File: config.mk
export PLATFORM = asap7
export DESIGN_NAME = rx_frame_parser
export DESIGN_NICKNAME = d
export VERILOG_FILES = /design/src/rtl/rx_eth_pkg.sv /design/src/rtl/rx_frame_parser.sv
export SDC_FILE = /design/constraint.sdc
export NUM_CORES = 1
export LEC_CHECK = 0
export BUFFER_PORTS_ARGS = -buffer_cell BUFx2_ASAP7_75t_R
export CAP_MARGIN = 15
export CORE_MARGIN = 1
export CORE_UTILIZATION = 62
export CORNER = TC
export CTS_CLUSTER_DIAMETER = 20
export DETAILED_ROUTE_END_ITERATION = 12
export PLACE_DENSITY_LB_ADDON = 0.08
export SYNTH_ARGS = -nofsm -noshare
export SYNTH_HDL_FRONTEND = slang
export SYNTH_SLANG_ARGS = --single-unit
File: constraint.sdc
# times in ps, capacitances in fF
create_clock -name clk -period 1010 [get_ports clk]
set_input_delay 303 -clock clk [delete_from_list [all_inputs] [get_ports clk]]
set_output_delay 303 -clock clk [all_outputs]
set_load 0.5 [all_outputs]
File: src/rtl/rx_eth_pkg.sv
// Shared state type, Ethernet header constants and helpers for rx_frame_parser.
package rx_eth_pkg;

    typedef enum logic [1:0] {
        ST_IDLE    = 2'd0,
        ST_HDR     = 2'd1,
        ST_PAYLOAD = 2'd2,
        ST_DROP    = 2'd3
    } rx_state_e;

    localparam int unsigned ETH_HDR_WORDS = 7;
    localparam int unsigned ETH_HDR_BYTES = 14;
    localparam logic [47:0] BROADCAST_MAC = 48'hFFFF_FFFF_FFFF;
    localparam int unsigned REM_W         = 16;

    // Number of 16-bit FIFO words holding a frame of len bytes (rounded up).
    function automatic logic [REM_W-1:0] frame_words(input logic [15:0] len);
        return (len >> 1) + {15'd0, len[0]};
    endfunction

    // 16-bit slice idx (0 = most significant) of a MAC address.
    function automatic logic [15:0] mac_word(input logic [47:0] mac, input logic [2:0] idx);
        logic [15:0] w;
        case (idx)
            3'd0:    w = mac[47:32];
            3'd1:    w = mac[31:16];
            3'd2:    w = mac[15:0];
            default: w = 16'h0000;
        endcase
        return w;
    endfunction

endpackage

File: src/rtl/rx_frame_parser.sv
// Pops length-prefixed Ethernet frames from a show-ahead FIFO, filters on MAC/EtherType
// and streams payload words out. Optional counters enabled by `define RX_FRAME_STATS_EN.
module rx_frame_parser
    import rx_eth_pkg::*;
#(
    parameter logic [47:0] MAC_ADDR        = 48'h0001_0203_0405,
    parameter logic [15:0] ETHERTYPE       = 16'h88B5,
    parameter int unsigned MAX_FRAME_BYTES = 1518
) (
    input  logic        clk,
    input  logic        reset_n,
    input  logic [15:0] fifo_q,
    input  logic        fifo_empty,
    output logic        fifo_rdreq,
    output logic [15:0] out_data,
    output logic        out_valid,
    input  logic        out_ready,
    output logic        out_sop,
    output logic        out_eop,
    output logic        out_odd,
    output logic [47:0] src_mac,
    output logic        frame_drop
`ifdef RX_FRAME_STATS_EN
    ,
    output logic [15:0] stat_accepted,
    output logic [15:0] stat_dropped
`endif
);

    rx_state_e        state_q,      state_d;
    logic [REM_W-1:0] rem_q,        rem_d;
    logic [2:0]       hdr_cnt_q,    hdr_cnt_d;
    logic             len_odd_q,    len_odd_d;
    logic             dst_miss_q,   dst_miss_d;
    logic             bcast_miss_q, bcast_miss_d;
    logic             first_q,      first_d;
    logic [47:0]      src_shadow_q, src_shadow_d;
    logic [47:0]      src_mac_q,    src_mac_d;
    logic [15:0]      out_data_q,   out_data_d;
    logic             out_valid_q,  out_valid_d;
    logic             out_sop_q,    out_sop_d;
    logic             out_eop_q,    out_eop_d;
    logic             out_odd_q,    out_odd_d;
    logic             frame_drop_q, frame_drop_d;

    logic pop_s;
    logic len_pop_s;
    logic out_accept_s;

    assign out_accept_s = out_valid_q & out_ready;

    // Next-state, FIFO pop and output-register load logic.
    always_comb begin
        state_d      = state_q;
        rem_d        = rem_q;
        hdr_cnt_d    = hdr_cnt_q;
        len_odd_d    = len_odd_q;
        dst_miss_d   = dst_miss_q;
        bcast_miss_d = bcast_miss_q;
        first_d      = first_q;
        src_shadow_d = src_shadow_q;
        src_mac_d    = src_mac_q;
        out_data_d   = out_data_q;
        out_valid_d  = out_valid_q;
        out_sop_d    = out_sop_q;
        out_eop_d    = out_eop_q;
        out_odd_d    = out_odd_q;
        frame_drop_d = 1'b0;
        pop_s        = 1'b0;
        len_pop_s    = 1'b0;

        if (out_accept_s) begin
            out_valid_d = 1'b0;
            out_sop_d   = 1'b0;
            out_eop_d   = 1'b0;
            out_odd_d   = 1'b0;
        end else begin
            out_valid_d = out_valid_q;
        end

        case (state_q)
            ST_IDLE: begin
                len_pop_s = ~fifo_empty;
            end

            ST_HDR: begin
                if (!fifo_empty) begin
                    pop_s     = 1'b1;
                    hdr_cnt_d = hdr_cnt_q + 3'd1;
                    case (hdr_cnt_q)
                        3'd0, 3'd1, 3'd2: begin
                            if (fifo_q != mac_word(MAC_ADDR, hdr_cnt_q)) begin
                                dst_miss_d = 1'b1;
                            end else begin
                                dst_miss_d = dst_miss_q;
                            end
                            if (fifo_q != mac_word(BROADCAST_MAC, hdr_cnt_q)) begin
                                bcast_miss_d = 1'b1;
                            end else begin
                                bcast_miss_d = bcast_miss_q;
                            end
                        end
                        3'd3: src_shadow_d[47:32] = fifo_q;
                        3'd4: src_shadow_d[31:16] = fifo_q;
                        3'd5: src_shadow_d[15:0]  = fifo_q;
                        3'd6: begin
                            hdr_cnt_d = 3'd0;
                            rem_d     = rem_q - REM_W'(ETH_HDR_WORDS);
                            // Either the station or the broadcast comparison must have survived all three words.
                            if ((!dst_miss_q || !bcast_miss_q) && (fifo_q == ETHERTYPE)) begin
                                state_d   = ST_PAYLOAD;
                                src_mac_d = src_shadow_q;
                                first_d   = 1'b1;
                            end else begin
                                state_d      = ST_DROP;
                                frame_drop_d = 1'b1;
                            end
                        end
                        default: hdr_cnt_d = 3'd0;
                    endcase
                end else begin
                    pop_s = 1'b0;
                end
            end

            ST_PAYLOAD: begin
                if (rem_q != '0) begin
                    if (!fifo_empty && (!out_valid_q || out_ready)) begin
                        pop_s       = 1'b1;
                        rem_d       = rem_q - 16'd1;
                        out_data_d  = fifo_q;
                        out_valid_d = 1'b1;
                        out_sop_d   = first_q;
                        out_eop_d   = (rem_q == 16'd1);
                        out_odd_d   = (rem_q == 16'd1) & len_odd_q;
                        first_d     = 1'b0;
                    end else begin
                        pop_s = 1'b0;
                    end
                end else if (out_accept_s) begin
                    // The eop word leaves now; a waiting length word may be taken in the same cycle.
                    state_d   = ST_IDLE;
                    len_pop_s = ~fifo_empty;
                end else begin
                    state_d = ST_PAYLOAD;
                end
            end

            ST_DROP: begin
                if (rem_q == '0) begin
                    state_d = ST_IDLE;
                end else if (!fifo_empty) begin
                    pop_s = 1'b1;
                    rem_d = rem_q - 16'd1;
                    if (rem_q == 16'd1) begin
                        state_d = ST_IDLE;
                    end else begin
                        state_d = ST_DROP;
                    end
                end else begin
                    pop_s = 1'b0;
                end
            end

            default: state_d = ST_IDLE;
        endcase

        if (len_pop_s) begin
            pop_s        = 1'b1;
            len_odd_d    = fifo_q[0];
            rem_d        = frame_words(fifo_q);
            hdr_cnt_d    = 3'd0;
            dst_miss_d   = 1'b0;
            bcast_miss_d = 1'b0;
            if (fifo_q == 16'd0) begin
                state_d = ST_IDLE;
            end else if ((fifo_q <= 16'(ETH_HDR_BYTES)) || (fifo_q > 16'(MAX_FRAME_BYTES))) begin
                state_d      = ST_DROP;
                frame_drop_d = 1'b1;
            end else begin
                state_d = ST_HDR;
            end
        end else begin
            len_odd_d = len_odd_d;
        end
    end

    // State, counters and registered outputs.
    always_ff @(posedge clk or negedge reset_n) begin
        if (!reset_n) begin
            state_q      <= ST_IDLE;
            rem_q        <= '0;
            hdr_cnt_q    <= 3'd0;
            len_odd_q    <= 1'b0;
            dst_miss_q   <= 1'b0;
            bcast_miss_q <= 1'b0;
            first_q      <= 1'b0;
            src_shadow_q <= 48'h0;
            src_mac_q    <= 48'h0;
            out_data_q   <= 16'h0000;
            out_valid_q  <= 1'b0;
            out_sop_q    <= 1'b0;
            out_eop_q    <= 1'b0;
            out_odd_q    <= 1'b0;
            frame_drop_q <= 1'b0;
        end else begin
            state_q      <= state_d;
            rem_q        <= rem_d;
            hdr_cnt_q    <= hdr_cnt_d;
            len_odd_q    <= len_odd_d;
            dst_miss_q   <= dst_miss_d;
            bcast_miss_q <= bcast_miss_d;
            first_q      <= first_d;
            src_shadow_q <= src_shadow_d;
            src_mac_q    <= src_mac_d;
            out_data_q   <= out_data_d;
            out_valid_q  <= out_valid_d;
            out_sop_q    <= out_sop_d;
            out_eop_q    <= out_eop_d;
            out_odd_q    <= out_odd_d;
            frame_drop_q <= frame_drop_d;
        end
    end

    assign fifo_rdreq = pop_s;
    assign out_data   = out_data_q;
    assign out_valid  = out_valid_q;
    assign out_sop    = out_sop_q;
    assign out_eop    = out_eop_q;
    assign out_odd    = out_odd_q;
    assign src_mac    = src_mac_q;
    assign frame_drop = frame_drop_q;

`ifdef RX_FRAME_STATS_EN
    logic [15:0] stat_acc_q, stat_acc_d;
    logic [15:0] stat_drp_q, stat_drp_d;

    // Saturating frame counters.
    always_comb begin
        stat_acc_d = stat_acc_q;
        stat_drp_d = stat_drp_q;
        if (out_accept_s && out_eop_q && (stat_acc_q != 16'hFFFF)) begin
            stat_acc_d = stat_acc_q + 16'd1;
        end else begin
            stat_acc_d = stat_acc_q;
        end
        if (frame_drop_q && (stat_drp_q != 16'hFFFF)) begin
            stat_drp_d = stat_drp_q + 16'd1;
        end else begin
            stat_drp_d = stat_drp_q;
        end
    end

    // Counter registers.
    always_ff @(posedge clk or negedge reset_n) begin
        if (!reset_n) begin
            stat_acc_q <= 16'h0000;
            stat_drp_q <= 16'h0000;
        end else begin
            stat_acc_q <= stat_acc_d;
            stat_drp_q <= stat_drp_d;
        end
    end

    assign stat_accepted = stat_acc_q;
    assign stat_dropped  = stat_drp_q;
`endif

endmodule

File: asap7_excerpts/config.mk
# Some lines of asap7/config.mk
# A value set with ?= is a default, which the design's own settings replace.
export DONT_USE_CELLS          = *x1p*_ASAP7* *xp*_ASAP7*
export DONT_USE_CELLS          += SDF* ICG*
export IO_PLACER_H             ?= M4
export IO_PLACER_V             ?= M5
export MIN_ROUTING_LAYER       ?= M2
export MIN_CLK_ROUTING_LAYER   ?= M4
export MAX_ROUTING_LAYER       ?= M7
File: asap7_excerpts/tech.lef
# Some lines of asap7/lef/asap7_tech_1x_201209.lef
LAYER M2
  TYPE ROUTING ;
  DIRECTION HORIZONTAL ;
  WIDTH 0.018 ;
  PITCH 0.045 0.036 ;
END M2
LAYER M3
  TYPE ROUTING ;
  DIRECTION VERTICAL ;
  PITCH 0.036 ;
  WIDTH 0.018 ;
END M3
LAYER M4
  TYPE ROUTING ;
  DIRECTION HORIZONTAL ;
  PITCH 0.048 ;
  WIDTH 0.024 ;
END M4
LAYER M5
  TYPE ROUTING ;
  DIRECTION VERTICAL ;
  PITCH 0.048 ;
  WIDTH 0.024 ;
END M5
LAYER M6
  TYPE ROUTING ;
  DIRECTION HORIZONTAL ;
  PITCH 0.064 ;
  WIDTH 0.032 ;
END M6
LAYER M7
  TYPE ROUTING ;
  DIRECTION VERTICAL ;
  PITCH 0.064 ;
  WIDTH 0.032 ;
  TYPE ROUTING ;
  DIRECTION VERTICAL ;
END M7
# Some lines of asap7/lef/asap7sc7p5t_28_R_1x_220121a.lef
SITE asap7sc7p5t
  CLASS CORE ;
  SIZE 0.054 BY 0.270 ;
END asap7sc7p5t
File: asap7_excerpts/setRC.tcl
# Some lines of asap7/setRC.tcl
# Resistance in kohm and capacitance in fF, per um of wire. Final timing uses extracted values instead.
set_layer_rc -layer M2 -resistance 4.62311E-02 -capacitance 1.84542E-01
set_layer_rc -layer M3 -resistance 3.63251E-02 -capacitance 1.53955E-01
set_layer_rc -layer M4 -resistance 2.03083E-02 -capacitance 1.89434E-01
set_layer_rc -layer M5 -resistance 1.93005E-02 -capacitance 1.71593E-01
set_layer_rc -layer M6 -resistance 1.18619E-02 -capacitance 1.76146E-01
set_layer_rc -layer M7 -resistance 1.25311E-02 -capacitance 1.47030E-01
set_wire_rc -signal -resistance 3.23151E-02 -capacitance 1.73323E-01
set_wire_rc -clock -resistance 5.13971E-02 -capacitance 1.44549E-01
File: asap7_excerpts/cells.lib
/* Parts of the Liberty data used for synthesis and timing (excerpt, values as in the source). It
   holds, for a selection of cell families, the type with the most total area after synthesis of the
   first run. It also covers part of the worst setup path after layout of the first run. Some of
   that path's arcs have their delay table, with only the index points near the path's slews and
   loads. The other tables are samples, cut to their first index points. All files have the units
   and conditions of the first. Other cells, attributes and tables are omitted. */
/* asap7/lib/NLDM/asap7sc7p5t_AO_RVT_TT_nldm_211120.lib.gz */
library (asap7sc7p5t_AO_RVT_TT_nldm_211120) {
  delay_model : table_lookup;
  capacitive_load_unit (1,ff);
  leakage_power_unit : "1pW";
  time_unit : "1ps";
  voltage_unit : "1V";
  nom_temperature : 25;
  nom_voltage : 0.7;
  operating_conditions (PVT_0P7V_25C) {
    process : 1;
    temperature : 25;
    voltage : 0.7;
  }
  lu_table_template (delay_template_7x7_x1) {
    variable_1 : input_net_transition;
    variable_2 : total_output_net_capacitance;
  }
  cell (AO21x1_ASAP7_75t_R) {
    area : 0.08748;
    leakage_power () {
      value : 121.333;
    }
    pin (Y) {
      direction : output;
      function : "(A1 * A2) + (B)";
      max_capacitance : 46.08;
      timing () {
        related_pin : "A2";
        timing_sense : positive_unate;
        timing_type : combinational;
        cell_fall (delay_template_7x7_x1) {
          index_1 ("20, 40");
          index_2 ("0.72, 1.44");
          values ( \
            "23.3386, 26.3504", \
            "28.2761, 31.4172" \
          );
        }
      }
    }
    pin (A1) {
      direction : input;
      capacitance : 0.556025;
    }
    pin (A2) {
      direction : input;
      capacitance : 0.57002;
    }
    pin (B) {
      direction : input;
      capacitance : 0.570737;
    }
  }
  cell (AOI21x1_ASAP7_75t_R) {
    area : 0.11664;
    pin (Y) {
      direction : output;
      function : "(!A1 * !B) + (!A2 * !B)";
      max_capacitance : 23.04;
      timing () {
        related_pin : "A2";
        timing_sense : negative_unate;
        timing_type : combinational;
        cell_rise (delay_template_7x7_x1) {
          index_1 ("5, 10, 20, 40");
          index_2 ("0.36, 0.72, 1.44");
          values ( \
            "8.81627, 10.2534, 13.0825", \
            "10.205, 11.6247, 14.4887", \
            "12.4691, 14.1163, 17.1697", \
            "15.6743, 17.6764, 21.3561" \
          );
        }
      }
    }
    pin (A1) {
      direction : input;
      capacitance : 1.11252;
    }
    pin (A2) {
      direction : input;
      capacitance : 0.963289;
    }
    pin (B) {
      direction : input;
      capacitance : 1.13437;
    }
  }
}
/* asap7/lib/NLDM/asap7sc7p5t_INVBUF_RVT_TT_nldm_220122.lib.gz */
library (asap7sc7p5t_INVBUF_RVT_TT_nldm_211120) {
  lu_table_template (delay_template_7x7_x1) {
    variable_1 : input_net_transition;
    variable_2 : total_output_net_capacitance;
  }
  cell (BUFx2_ASAP7_75t_R) {
    area : 0.0729;
    pin (Y) {
      direction : output;
      function : "A";
      max_capacitance : 92.16;
      timing () {
        related_pin : "A";
        timing_sense : positive_unate;
        timing_type : combinational;
        cell_rise (delay_template_7x7_x1) {
          index_1 ("5, 10, 20");
          index_2 ("1.44, 2.88, 5.76");
          values ( \
            "17.1391, 20.4947, 26.5415", \
            "18.9382, 22.2233, 28.3809", \
            "22.2077, 25.515, 31.5351" \
          );
        }
      }
    }
    pin (A) {
      direction : input;
      capacitance : 0.534279;
    }
  }
  cell (INVx1_ASAP7_75t_R) {
    area : 0.04374;
    leakage_power () {
      value : 51.1588;
    }
    pin (Y) {
      direction : output;
      function : "!A";
      max_capacitance : 46.08;
    }
    pin (A) {
      direction : input;
      capacitance : 0.619928;
    }
  }
}
/* asap7/lib/NLDM/asap7sc7p5t_OA_RVT_TT_nldm_211120.lib.gz */
library (asap7sc7p5t_OA_RVT_TT_nldm_211120) {
  power_lut_template (power_template_7x7_x1) {
    variable_1 : input_transition_time;
    variable_2 : total_output_net_capacitance;
  }
  cell (OA21x2_ASAP7_75t_R) {
    area : 0.10206;
    leakage_power () {
      value : 177.822;
    }
    pin (Y) {
      direction : output;
      function : "(A1 * B) + (A2 * B)";
      max_capacitance : 92.16;
      internal_power () {
        related_pin : "B";
        when : "(!A1 * A2)";
        rise_power (power_template_7x7_x1) {
          index_1 ("5, 10");
          index_2 ("1.44, 2.88");
          values ( \
            "0.171632, 0.179926", \
            "0.167973, 0.176017" \
          );
        }
      }
    }
    pin (A1) {
      direction : input;
      capacitance : 0.554684;
    }
    pin (A2) {
      direction : input;
      capacitance : 0.584891;
    }
    pin (B) {
      direction : input;
      capacitance : 0.572654;
    }
  }
}
/* asap7/lib/NLDM/asap7sc7p5t_SEQ_RVT_TT_nldm_220123.lib */
library (asap7sc7p5t_SEQ_RVT_TT_nldm_220123) {
  power_lut_template (passive_power_template_7x1) {
    variable_1 : input_transition_time;
  }
  cell (DFFASRHQNx1_ASAP7_75t_R) {
    area : 0.37908;
    leakage_power () {
      value : 288.555;
    }
    pin (QN) {
      direction : output;
      function : "IQN";
      max_capacitance : 46.08;
    }
    pin (CLK) {
      direction : input;
      capacitance : 0.462899;
      internal_power () {
        when : "(!D * !RESETN * !SETN * !QN)";
        rise_power (passive_power_template_7x1) {
          index_1 ("5, 10");
          values ( \
            "0.267014, 0.264108" \
          );
        }
      }
    }
    pin (D) {
      direction : input;
      capacitance : 0.561679;
    }
    pin (RESETN) {
      direction : input;
      capacitance : 0.73979;
    }
    pin (SETN) {
      direction : input;
      capacitance : 1.07945;
    }
    ff (IQN,IQNN) {
      clear : "!SETN";
      clocked_on : "CLK";
      next_state : "!D";
      preset : "!RESETN";
    }
  }
}
/* asap7/lib/NLDM/asap7sc7p5t_SIMPLE_RVT_TT_nldm_211120.lib.gz */
library (asap7sc7p5t_SIMPLE_RVT_TT_nldm_211120) {
  lu_table_template (delay_template_7x7_x1) {
    variable_1 : input_net_transition;
    variable_2 : total_output_net_capacitance;
  }
  cell (NAND2x1_ASAP7_75t_R) {
    area : 0.08748;
    leakage_power () {
      value : 91.2355;
    }
    pin (Y) {
      direction : output;
      function : "(!A) + (!B)";
      max_capacitance : 46.08;
    }
    pin (A) {
      direction : input;
      capacitance : 0.990183;
    }
    pin (B) {
      direction : input;
      capacitance : 0.990331;
    }
  }
  cell (NOR2x1_ASAP7_75t_R) {
    area : 0.08748;
    pin (Y) {
      direction : output;
      function : "(!A * !B)";
      max_capacitance : 46.08;
      timing () {
        related_pin : "B";
        timing_sense : negative_unate;
        timing_type : combinational;
        cell_fall (delay_template_7x7_x1) {
          index_1 ("5, 10, 20");
          index_2 ("1.44, 2.88, 5.76");
          values ( \
            "9.9339, 14.7059, 24.0768", \
            "11.5417, 16.4448, 25.7787", \
            "14.8341, 19.867, 29.299" \
          );
        }
      }
    }
    pin (A) {
      direction : input;
      capacitance : 1.00136;
    }
    pin (B) {
      direction : input;
      capacitance : 1.01718;
    }
  }
}
The excerpt's cells in the synthesized netlist of the first run
{"lib_cell": "DFFASRHQNx1", "count": 142, "total_area_um2": 53.829}
{"lib_cell": "OA21x2", "count": 118, "total_area_um2": 12.043}
{"lib_cell": "NAND2x1", "count": 114, "total_area_um2": 9.973}
{"lib_cell": "INVx1", "count": 89, "total_area_um2": 3.893}
{"lib_cell": "AO21x1", "count": 44, "total_area_um2": 3.849}
{"lib_cell": "BUFx2", "count": 38, "total_area_um2": 2.770}
{"lib_cell": "AOI21x1", "count": 14, "total_area_um2": 1.633}
{"lib_cell": "NOR2x1", "count": 9, "total_area_um2": 0.787}
{"lib_cell": "other types (24)", "count": 158, "total_area_um2": 17.234}
{"lib_cell": "total", "count": 726, "total_area_um2": 106.011}

Slew, load and delay along the final worst setup path of the first run
Extracted parasitics: loads include the wires, and delays are computed at the effective capacitance, not at the whole load.
{"block": "layout_path_start", "path_kind": "input to output", "input_arrival_ps": 303.0}
{"lib_cell": "BUFx2", "pins": "A to Y", "edges": "rise to rise", "wire_delay_in_ps": 0.0, "in_slew_ps": 0.1, "fanout": 3, "load_fF": 3.04, "arc_delay_ps": 19.0}
{"lib_cell": "NOR2x1", "pins": "B to Y", "edges": "rise to fall", "wire_delay_in_ps": 0.2, "in_slew_ps": 17.6, "fanout": 4, "load_fF": 2.44, "arc_delay_ps": 17.4}
{"lib_cell": "AO21x1", "pins": "A2 to Y", "edges": "fall to fall", "wire_delay_in_ps": 0.1, "in_slew_ps": 27.6, "fanout": 1, "load_fF": 1.08, "arc_delay_ps": 26.7}
{"lib_cell": "AOI21x1", "pins": "A2 to Y", "edges": "fall to rise", "wire_delay_in_ps": 0.1, "in_slew_ps": 13.8, "fanout": 1, "load_fF": 0.69, "arc_delay_ps": 12.4}
{"lib_cell": "BUFx2", "pins": "A to Y", "edges": "rise to rise", "wire_delay_in_ps": 0.1, "in_slew_ps": 19.2, "fanout": 1, "load_fF": 0.74, "arc_delay_ps": 20.3}
{"block": "layout_path_end", "arrival_ps": 399.5, "required_ps": 707.0, "path_slack_ps": 307.5}

==> results of run 1 <==
-- cell families after synthesis --
| group | count (synthesis) | synth area share [%] |
|---|---|---|
| AND/OR/NAND/NOR | 224 | 19.4 |
| other | 1 | 0.0413 |
| XOR/XNOR | 12 | 1.82 |
| flip-flops | 142 | 50.8 |
| buffers and inverters | 140 | 7.52 |
| AO/OA/AOI/OAI | 207 | 20.4 |
-- registers in the layout (all words and copies together) (netlist names), 2 cells and up --
name	cells
src_mac	48
src_shadow_q	48
out_data	16
rem_q	16
hdr_cnt_q	3
state_q	2
-- metal layers --
metal / part of all wire, % / global-route usage, % / vias to the layer above
M1: - / - / 2656
M2: 33 / 26.2 / 4027
M3: 51 / 23.7 / 599
M4: 13 / 3.50 / 69
M5: 2.9 / 2.93 / 2
M6: 0.048 / 0 / 0
M7: 0 / 0 / -
-- per-stage QoR --
step                worst slack (ps)  utilization, %  hold WS [ps]
floorplan                        357               -          54.7
global placement                 311            69.9          56.9
detailed placement               307            70.0          57.7
CTS                              308            73.0          57.1
global route                     303            73.1          59.5
finish                           307            73.1          56.5
-- layout make-up --
type,count,area [sq um]
Inverter,89,3.89
Multi-Input combinational cell,443,44.2
Fill cell,883,45.4
Clock buffer,24,4.48
Timing Repair Buffer,96,7.30
Clock inverter,7,0.612
Tap cell,96,2.80
Tie cell,142,6.21
Sequential cell,142,53.8
-- worst min path at each step --
stage	start	endpoint	slack, ps	depth (start not counted)
floorplan	rem_q[7]$_DFFE_PN0P_	rem_q[7]$_DFFE_PN0P_	55	1
global route	first_q$_DFFE_PN0P_	out_sop$_DFF_PN0_	60	1
CTS	first_q$_DFFE_PN0P_	out_sop$_DFF_PN0_	57	1
detailed placement	rem_q[7]$_DFFE_PN0P_	rem_q[7]$_DFFE_PN0P_	58	1
finish	first_q$_DFFE_PN0P_	out_sop$_DFF_PN0_	56	1
global placement	rem_q[7]$_DFFE_PN0P_	rem_q[7]$_DFFE_PN0P_	57	1
-- synth_stat cells, types with 2 or more instances --
| cell type | count | area, sq um |
|---|---|---|
| AOI22x1_ASAP7_75t_R | 4 | 0.583 |
| NOR2x1_ASAP7_75t_R | 9 | 0.787 |
| XOR2x2_ASAP7_75t_R | 9 | 1.44 |
| OA21x2_ASAP7_75t_R | 118 | 12.0 |
| AO22x1_ASAP7_75t_R | 5 | 0.656 |
| AO21x1_ASAP7_75t_R | 44 | 3.85 |
| BUFx6f_ASAP7_75t_R | 3 | 0.437 |
| OAI21x1_ASAP7_75t_R | 8 | 0.933 |
| OR4x1_ASAP7_75t_R | 10 | 1.02 |
| OR3x1_ASAP7_75t_R | 14 | 1.22 |
| AND3x1_ASAP7_75t_R | 27 | 2.36 |
| AO32x1_ASAP7_75t_R | 2 | 0.233 |
| NAND2x1_ASAP7_75t_R | 114 | 9.97 |
| INVx1_ASAP7_75t_R | 89 | 3.89 |
| AND4x1_ASAP7_75t_R | 9 | 0.919 |
| OR5x1_ASAP7_75t_R | 3 | 0.350 |
| OR2x2_ASAP7_75t_R | 5 | 0.437 |
| BUFx2_ASAP7_75t_R | 38 | 2.77 |
| BUFx3_ASAP7_75t_R | 10 | 0.875 |
| AND5x2_ASAP7_75t_R | 2 | 0.583 |
| OA211x2_ASAP7_75t_R | 3 | 0.350 |
| AND5x1_ASAP7_75t_R | 4 | 0.467 |
| OAI22x1_ASAP7_75t_R | 7 | 1.02 |
| AND2x2_ASAP7_75t_R | 25 | 2.19 |
| AOI21x1_ASAP7_75t_R | 14 | 1.63 |
| DFFASRHQNx1_ASAP7_75t_R | 142 | 53.8 |
| XNOR2x2_ASAP7_75t_R | 3 | 0.481 |
-- power by group --
group | leakage [nW] | switching [mW] | internal [mW]
combinational | 67.6 | 0.0249 | 0.0181
sequential | 24.6 | 0.00850 | 0.131
clock | 7.28 | 0.0653 | 0.0932
total | 99.5 | 0.0987 | 0.242
==> impl_summary.txt, run 1 <==
----------------------------------------------------
[Run status]
  Outcome ... finished clean

[Setup path]
  Crit. End Element ... output pin
  Destination of the worst register-to-register timing path ... src_mac[1]$_DFFE_PN0P_
  Setup slack, reg-to-reg ... 597 ps
  Critical Path Stages ... 5
  Worst-path maximum fanout ... 4
  Largest incremental delay on the critical path ... 27 ps
  R2R cell count ... 6
  Combined buffer and inverter count along the critical path ... 2
  Most common cell type on the critical path ... BUFx2_ASAP7_75t_R
  CP required ... 707 ps
  Critical Path, Cell by Cell ... BUFx2 > NOR2x1 > AO21x1 > AOI21x1 > BUFx2
  Capture point of the critical path ... fifo_rdreq
  Launch point of the worst reg-to-reg path ... state_q[1]$_DFFE_PN0P_
  Worst setup path class ... in2out
  Standard cell with the maximum stage delay on the critical path ... AO21x1_ASAP7_75t_R
  Family of cells with the greatest summed delay on the critical path ... buffers and inverters
  Startpoint type of the worst setup path ... input port
  WP data arrival ... 400 ps
  Critical path launch point ... out_ready

[Route]
  Total wire length ... 2.07 mm
  Wire length on M4 ... 267 microns
  Detailed router's first-iteration violation count ... 213
  Detailed-routing iteration count for the pre-antenna-repair pass ... 3
  Detailed-routing wirelength on M2 ... 683 microns
  Number of vias per cell after detailed routing ... 7.08
  Drt drc ... 0
  Routed length per instance ... 1.99 microns
  Via count ... 7353
  Total length of routed M3 wires ... 1.06 mm
  Residual antenna-violating net count after detailed routing ... 0

[Finish]
  Count of placed standard cells in the final layout, fillers left out ... 1039
  Synthesis-to-layout area growth ... 16.3%
  Top library cells by usage in the layout, fill and taps aside ... DFFASRHQNx1_ASAP7_75t_R, TIEHIx1_ASAP7_75t_R, OA21x2_ASAP7_75t_R, NAND2x1_ASAP7_75t_R, BUFx2_ASAP7_75t_R
  Ratio of cells with drive above 1 in the final layout ... 31.2%
  Number of inserted diodes ... 0
  Final layout net count ... 951
  Post-layout instance area ... 123 sq um

[Floorplan]
  Area enclosed by the die boundary ... 227 sq um
  Number of core rows ... 48
  Initial cell density of the core ... 62.9%
  Die outline height ... 15.1 microns
  Std-Cell Core Area ... 169 sq um
  Ports ... 90
  Die width ... 15.1 microns

[STA]
  Sum of negative setup slack ... 0 ps
  Worst-case headroom to the max-slew limit ... 15.3%
  Min cycle time layout ... 703 ps
  Unrepaired setup endpoints after global routing ... no
  Number of pins with negative max-slew slack in the final report ... 0
  Worst Clk Skew ... 5.98 ps
  Final number of setup-violating endpoints ... 0
  Final number of hold-violating endpoints ... 0
  Achievable frequency ... 1.42 GHz
  Final period util ... 69.6%
  Least-Margin Pin Slew ... 271 ps

[Power]
  Pwr dens ... 2760 nW/um^2
  Leakage power ... 99.5 nW
  Maximum ir drop on the vdd rail ... 0.00176 V
  Post-layout total power ... 341 uW

[Placed design]
  Hpwl dp ... 1.38 mm
  Weighted congestion reported at the end of routability-driven placement ... 0.562
  Number of port buffers ... 89
  Total placed instance area ... 118 sq um
  Total instance count after detailed placement ... 1007

[Logic synthesis]
  Synth Register Bits ... 142
  Mean instance size in the synthesized netlist ... 0.146 sq um
  Register area share after synthesis ... 50.8%
  Cells after Synth ... 726
  Most used flip-flop cell after synthesis ... DFFASRHQNx1_ASAP7_75t_R
  Syn. warnings ... 1
  Count of unique library cells instantiated by Yosys ... 32
  Fraction of registers with async set/reset ... 100%
  Synthesized cell area ... 106 sq um

[Clock network]
  CTS tree ... done
  Clock Path Buffers ... 2
  Number of clock sinks ... 142
  CTS Root Buffer Type ... BUFx4_ASAP7_75t_R
  Number of clock buffers inserted by TritonCTS ... 17
  Number of H-tree levels ... 4
  Setup fix buffers added after clock tree synthesis ... 0
  Clock Pin Slew Worst Setup and Hold Paths ... 15 ps
  Clock latency on the worst-skew pair ... 84 ps
  Resize count post-CTS ... 0
  # hold bufs at CTS ... 0

[Job]
  Number of maximum-capacitance violations ... 0

[Global route]
  Number of global-route vias before repair ... 6728
  Pin count of the biggest net entering global routing ... 97
  Global-route usage over all layers ... 11.5%
  First-pass GRT wire length ... 3.35 mm
  GRT overflow ... 0

[Min path]
  Hold/Removal Path Class ... reg2reg

----------------------------------------------------
Note: power is estimated with default switching activity, not from simulation.
==> run 2, diff against run 1 <==
CORE_UTILIZATION = 59   (was 62)
clock period = 700 ps   (was 1010 ps; I/O delays follow)
==> impl_summary.txt, run 2 (synthesis results as in run 1) <==
----------------------------------------------------
[STA]
  Worst hold-check slack ... 58.3 ps
  Worst-case headroom to the max-slew limit ... 21.5%
  Final period util ... 81.7%
  Least-Margin Pin Slew ... 251 ps
  Unrepaired setup endpoints after global routing ... no
  Achievable frequency ... 1.75 GHz
  Worst Clk Skew ... 5.73 ps
  Final number of hold-violating endpoints ... 0
  Sum of negative setup slack ... 0 ps
  Final number of setup-violating endpoints ... 0
  Number of pins with negative max-slew slack in the final report ... 0
  Min cycle time layout ... 572 ps

[Clock network]
  CTS tree ... done
  Number of clock sinks ... 142
  Clock latency on the worst-skew pair ... 84 ps
  Number of H-tree levels ... 4
  Setup fix buffers added after clock tree synthesis ... 0
  Clock Pin Slew Worst Setup and Hold Paths ... 16 ps
  Resize count post-CTS ... 0
  # hold bufs at CTS ... 0
  CTS Root Buffer Type ... BUFx4_ASAP7_75t_R
  Number of clock buffers inserted by TritonCTS ... 17
  Clock Path Buffers ... 2

[Placed design]
  Weighted congestion reported at the end of routability-driven placement ... 0.544
  Hpwl dp ... 1.38 mm
  Number of port buffers ... 89

[Floorplan]
  Die width ... 15.4 microns
  Number of core rows ... 49
  Area enclosed by the die boundary ... 237 sq um
  Die outline height ... 15.4 microns
  Ports ... 90
  Std-Cell Core Area ... 176 sq um
  Initial cell density of the core ... 60.1%

[Global route]
  M3 usage in global routing ... 21.2%
  GRT overflow ... 0
  First-pass GRT wire length ... 3.27 mm
  Layer with the highest usage after global routing ... M2
  Number of global-route vias before repair ... 6461
  Global-route track usage on M2 ... 25.2%
  Global-route usage over all layers ... 10.5%
  Pin count of the biggest net entering global routing ... 104
  M4 track utilization from global routing ... 2.48%

[Power]
  Share of total power in the clock network ... 46.4%
  Maximum ir drop on the vdd rail ... 0.00160 V
  Internal Power ... 341 uW
  Register share of total power ... 41.0%
  Proportion of power drawn by combinational gates ... 12.7%
  Sw Share ... 30.3%
  Net switching power figure ... 148 uW
  Pwr dens ... 3960 nW/um^2
  Leakage power ... 99.2 nW

[Finish]
  Top library cells by usage in the layout, fill and taps aside ... DFFASRHQNx1_ASAP7_75t_R, TIEHIx1_ASAP7_75t_R, OA21x2_ASAP7_75t_R, NAND2x1_ASAP7_75t_R, BUFx2_ASAP7_75t_R
  Fill cell instance count of the final layout ... 911
  Final layout net count ... 951
  Number of inserted diodes ... 0
  Area of the multi-input gates ... 44.2 sq um
  Ratio of cells with drive above 1 in the final layout ... 31.3%
  Footprint of the flip-flops and latches ... 53.8 sq um
  Synthesis-to-layout area growth ... 16.5%

[Setup path]
  WP data arrival ... 362 ps
  Worst setup path class ... reg2out
  Worst-path maximum fanout ... 10
  Crit. End Element ... output pin
  Startpoint type of the worst setup path ... flop
  CP required ... 490 ps

[Min path]
  Hold/Removal Path Class ... reg2reg

[Route]
  Number of vias per cell after detailed routing ... 6.90
  Via count ... 7193
  Detailed router's first-iteration violation count ... 221
  Residual antenna-violating net count after detailed routing ... 0
  Total wire length ... 2.05 mm
  Detailed-routing iteration count for the pre-antenna-repair pass ... 4
  Drt drc ... 0
  Routed length per instance ... 1.96 microns

[Job]
  Number of maximum-capacitance violations ... 0

[Run status]
  Outcome ... finished clean

----------------------------------------------------
-- run 2: path summary, 6_finish.rpt --
| check | startpoint | end | slack [ps] | depth (start not counted) |
|---|---|---|---|---|
| worst min register to register | first_q$_DFFE_PN0P_ | out_sop$_DFF_PN0_ | 58 | 1 |
| worst min-delay path | first_q$_DFFE_PN0P_ | out_sop$_DFF_PN0_ | 58 | 1 |
| worst max-delay path | rem_q[0]$_DFFE_PN0P_ | fifo_rdreq | 128 | 6 |
| min in group asynchronous | reset_n | src_mac[39]$_DFFE_PN0P_ | 173 | 1 |
| max in group asynchronous | reset_n | src_shadow_q[8]$_DFFE_PN0P_ | 376 | 2 |
| worst max register to register | rem_q[0]$_DFFE_PN0P_ | rem_q[15]$_DFFE_PN0P_ | 297 | 6 |
-- run 2: area by class of cell --
type / instances / area share, %
Tap cell: 98 / 2.31
Inverter: 89 / 3.15
Clock buffer: 22 / 3.32
Multi-Input combinational cell: 443 / 35.8
Timing Repair Buffer: 96 / 5.87
Tie cell: 142 / 5.03
Sequential cell: 142 / 43.6
Clock inverter: 10 / 0.945
-- run 2: power groups by stage --
| stage | sequential (mW) | clock [mW] | combinational, mW |
|---|---|---|---|
| floorplan | 0.200 | 0 | 0.0521 |
| global placement | 0.204 | 0 | 0.0606 |
| detailed placement | 0.204 | 0 | 0.0616 |
| CTS | 0.200 | 0.229 | 0.0618 |
| global route | 0.201 | 0.236 | 0.0651 |
| finish | 0.200 | 0.227 | 0.0620 |
-- run 2: worst max-delay path, stage by stage (launching register included) --
cell and delay [ps]:
DFFASRHQNx1_ASAP7_75t_R 94, AND4x1_ASAP7_75t_R 52, AND4x1_ASAP7_75t_R 52, OA21x2_ASAP7_75t_R 29
AO21x1_ASAP7_75t_R 17, AOI21x1_ASAP7_75t_R 10, BUFx2_ASAP7_75t_R 22
-- run 2: metal layers --
metal | wire length (microns) | up-vias
M1 | - | 2657
M2 | 728 | 3935
M3 | 1020 | 526
M4 | 234 | 75
M5 | 59 | 0
M6 | 0 | 0
M7 | 0 | -
-- run 2: metrics by stage --
stage	utilization [%]	std cells	worst slack, ps	total power [mW]	area [sq um]
2_1_floorplan	-	867	226	0.252	112
3_3_place_gp	67.0	1010	186	0.265	118
3_5_place_dp	67.0	1010	178	0.266	118
4_1_cts	70.0	1042	129	0.491	123
5_1_grt	70.0	1042	119	0.502	123
6_report	70.0	1042	128	0.489	123
==> run 3, diff against run 2 <==
ABC_AREA = 1   (was default)
CORE_UTILIZATION = 54   (was 59)
clock period = 470 ps   (was 700 ps; I/O delays follow)
==> impl_summary.txt, run 3 <==
----------------------------------------------------
[Logic synthesis]
  Ranking of synthesized cells by area ... DFFASRHQNx1_ASAP7_75t_R, NAND2x1_ASAP7_75t_R, OAI21x1_ASAP7_75t_R
  Syn. warnings ... 1
  Cells after Synth ... 846
  Most used flip-flop cell after synthesis ... DFFASRHQNx1_ASAP7_75t_R
  Synthesized cell area ... 117 sq um
  Synth Register Bits ... 142
  Commonest cells in the synthesized netlist ... DFFASRHQNx1_ASAP7_75t_R, NAND2x1_ASAP7_75t_R, INVx1_ASAP7_75t_R
  Count of unique library cells instantiated by Yosys ... 32
  Cell with the most instances after synthesis ... DFFASRHQNx1_ASAP7_75t_R
  Register area share after synthesis ... 46.1%
  Mean instance size in the synthesized netlist ... 0.138 sq um
  Library cell with the largest summed area after synthesis ... DFFASRHQNx1_ASAP7_75t_R
  Fraction of registers with async set/reset ... 100%
  Post-synth top area share ... 46.1%

[Placed design]
  Hpwl dp ... 1.68 mm
  Total placed instance area ... 132 sq um
  Number of port buffers ... 89
  Weighted congestion reported at the end of routability-driven placement ... 0.589

[STA]
  Final number of hold-violating endpoints ... 0
  Final period util ... 98.3%
  Worst Clk Skew ... 5.76 ps
  Final number of setup-violating endpoints ... 0
  Least-Margin Pin Slew ... 211 ps
  Worst-case headroom to the max-slew limit ... 34.2%
  Achievable frequency ... 2.16 GHz
  Unrepaired setup endpoints after global routing ... yes
  Worst hold-check slack ... 52.3 ps
  Number of pins with negative max-slew slack in the final report ... 0
  Min cycle time layout ... 462 ps

[Route]
  Residual antenna-violating net count after detailed routing ... 0
  Number of vias per cell after detailed routing ... 6.48
  Detailed-routing iteration count for the pre-antenna-repair pass ... 4
  Detailed router's first-iteration violation count ... 184
  Via count ... 7916
  Routed length per instance ... 1.88 microns
  Total wire length ... 2.30 mm
  Drt drc ... 0

[Finish]
  Fill cell instance count of the final layout ... 1226
  Number of inserted diodes ... 0
  Top library cells by usage in the layout, fill and taps aside ... DFFASRHQNx1_ASAP7_75t_R, TIEHIx1_ASAP7_75t_R, NAND2x1_ASAP7_75t_R, INVx1_ASAP7_75t_R
  Ratio of cells with drive above 1 in the final layout ... 22.4%
  Final layout net count ... 1122
  Synthesis-to-layout area growth ... 18.8%
  Post-layout instance area ... 139 sq um

[Clock network]
  CTS Root Buffer Type ... BUFx4_ASAP7_75t_R
  Number of H-tree levels ... 4
  Clock Pin Slew Worst Setup and Hold Paths ... 17 ps
  Clock latency on the worst-skew pair ... 85 ps
  Number of clock buffers inserted by TritonCTS ... 17
  CTS tree ... done
  Clock Path Buffers ... 2
  Number of clock sinks ... 142

[Floorplan]
  Initial cell density of the core ... 54.8%
  Number of core rows ... 54
  Std-Cell Core Area ... 213 sq um
  Area enclosed by the die boundary ... 279 sq um
  Die outline height ... 16.7 microns
  Die width ... 16.7 microns
  Ports ... 90

[Power]
  Leakage power ... 105 nW
  Maximum ir drop on the vdd rail ... 0.00216 V
  Pwr dens ... 6090 nW/um^2
  Post-layout total power ... 846 uW

[Setup path]
  Crit. End Element ... output pin
  Worst setup path class ... reg2out
  Startpoint type of the worst setup path ... flop
  WP data arrival ... 321 ps
  CP required ... 329 ps
  Worst-path maximum fanout ... 3

[Global route]
  Pin count of the biggest net entering global routing ... 67
  Number of global-route vias before repair ... 7196
  First-pass GRT wire length ... 3.67 mm
  Global-route usage over all layers ... 10.2%
  GRT overflow ... 0

[Job]
  Number of maximum-capacitance violations ... 0

[Min path]
  Hold/Removal Path Class ... reg2reg

[Run status]
  Outcome ... finished clean

----------------------------------------------------
## run 3: changes by cell type in the layout (fill, tap and decap cells not counted), moves of 6 or more
cell / before / now
NAND3x1_ASAP7_75t_R: 1 / 14
NAND2x1_ASAP7_75t_R: 114 / 139
NOR3x1_ASAP7_75t_R: 0 / 10
XOR2x2_ASAP7_75t_R: 9 / 15
AND2x2_ASAP7_75t_R: 25 / 9
OR3x1_ASAP7_75t_R: 14 / 6
NOR2x1_ASAP7_75t_R: 9 / 90
AOI21x1_ASAP7_75t_R: 14 / 30
AND3x1_ASAP7_75t_R: 27 / 7
INVx1_ASAP7_75t_R: 89 / 136
OA21x2_ASAP7_75t_R: 118 / 39
BUFx3_ASAP7_75t_R: 5 / 49
OAI21x1_ASAP7_75t_R: 8 / 85
## run 3: stage by stage
step | setup TNS (ps) | util [%] | setup WS [ps] | instances
after CTS | 0 | 65.0 | 6.28 | 1219
final | 0 | 65.1 | 7.81 | 1222
after detailed placement | 0 | 62.0 | 6.77 | 1170
after floorplan | 0 | - | 5.46 | 987
after global placement | 0 | 62.0 | 9.88 | 1170
after global routing | -5.40 | 65.1 | -5.40 | 1222
## run 3: repair_timing
| item | 4_1_cts | 5_1_grt |
|---|---|---|
| resized for setup | 0 | 1 |
| setup buffers | 18 | 3 |
| gates cloned | 0 | 0 |
| hold buffers | 0 | 0 |
| endpoints found under the setup margin | 1 | 1 |
| pin swaps | 6 | 5 |
## run 3: layout make-up
type / instances / area, sq um / share of cell area (%)
well taps: 108 / 3.15 / 2.27
clock buffers: 20 / 3.59 / 2.58
repair buffers: 145 / 12.0 / 8.61
inverters: 138 / 6.07 / 4.37
tie cells: 142 / 6.21 / 4.47
clock inverters: 11 / 1.28 / 0.924
multi-input cells: 516 / 52.8 / 38.0
flip-flops and latches: 142 / 53.8 / 38.8
## run 3: worst paths after layout
kind	start	to	slack, ps	depth (start not counted)
worst max register to register	state_q[0]$_DFFE_PN0P_	rem_q[10]$_DFFE_PN0P_	117	8
worst min register to register	src_shadow_q[20]$_DFFE_PN0P_	src_mac[20]$_DFFE_PN0P_	52	1
min in group asynchronous	reset_n	src_shadow_q[1]$_DFFE_PN0P_	73	1
worst max-delay path	rem_q[13]$_DFFE_PN0P_	fifo_rdreq	8	8
max in group asynchronous	reset_n	src_shadow_q[25]$_DFFE_PN0P_	277	2
worst min-delay path	src_shadow_q[20]$_DFFE_PN0P_	src_mac[20]$_DFFE_PN0P_	52	1
## run 3: logic make-up (layout without fill, tap and decap cells)
family,Yosys count,after routing,synth area share (%)
other cells,1,142,0.0374
buf+inv,187,314,8.72
compound gates,207,207,19.1
xor+xnor,16,16,2.20
flops,142,142,46.1
simple gates,293,293,23.8
## run 3: critical path: stages (launching register included)
cell and delay [ps]:
DFFASRHQNx1_ASAP7_75t_R 67, NAND2x1_ASAP7_75t_R 21, NOR2x1_ASAP7_75t_R 25, NAND2x2_ASAP7_75t_R 25
NOR2x1_ASAP7_75t_R 17, AOI21x1_ASAP7_75t_R 17, NOR2x1_ASAP7_75t_R 16, OR3x1_ASAP7_75t_R 30
BUFx3_ASAP7_75t_R 18
## run 3: power by group
part           total, mW  internal [mW]  switching (mW)
combinational      0.220         0.0959           0.124
sequential         0.306          0.284          0.0213
clock              0.320          0.168           0.152
total              0.846          0.548           0.298
## run 3: per-layer routing
metal | global-route usage, % | up-vias | wire length [microns] | share of wire (%)
M7 | 0 | - | 0 | 0
M6 | 0 | 0 | 0 | 0
M5 | 2.92 | 0 | 80 | 3.5
M4 | 2.22 | 87 | 170 | 7.4
M3 | 21.2 | 376 | 1190 | 51
M2 | 23.5 | 4444 | 866 | 38
M1 | - | 3009 | - | -
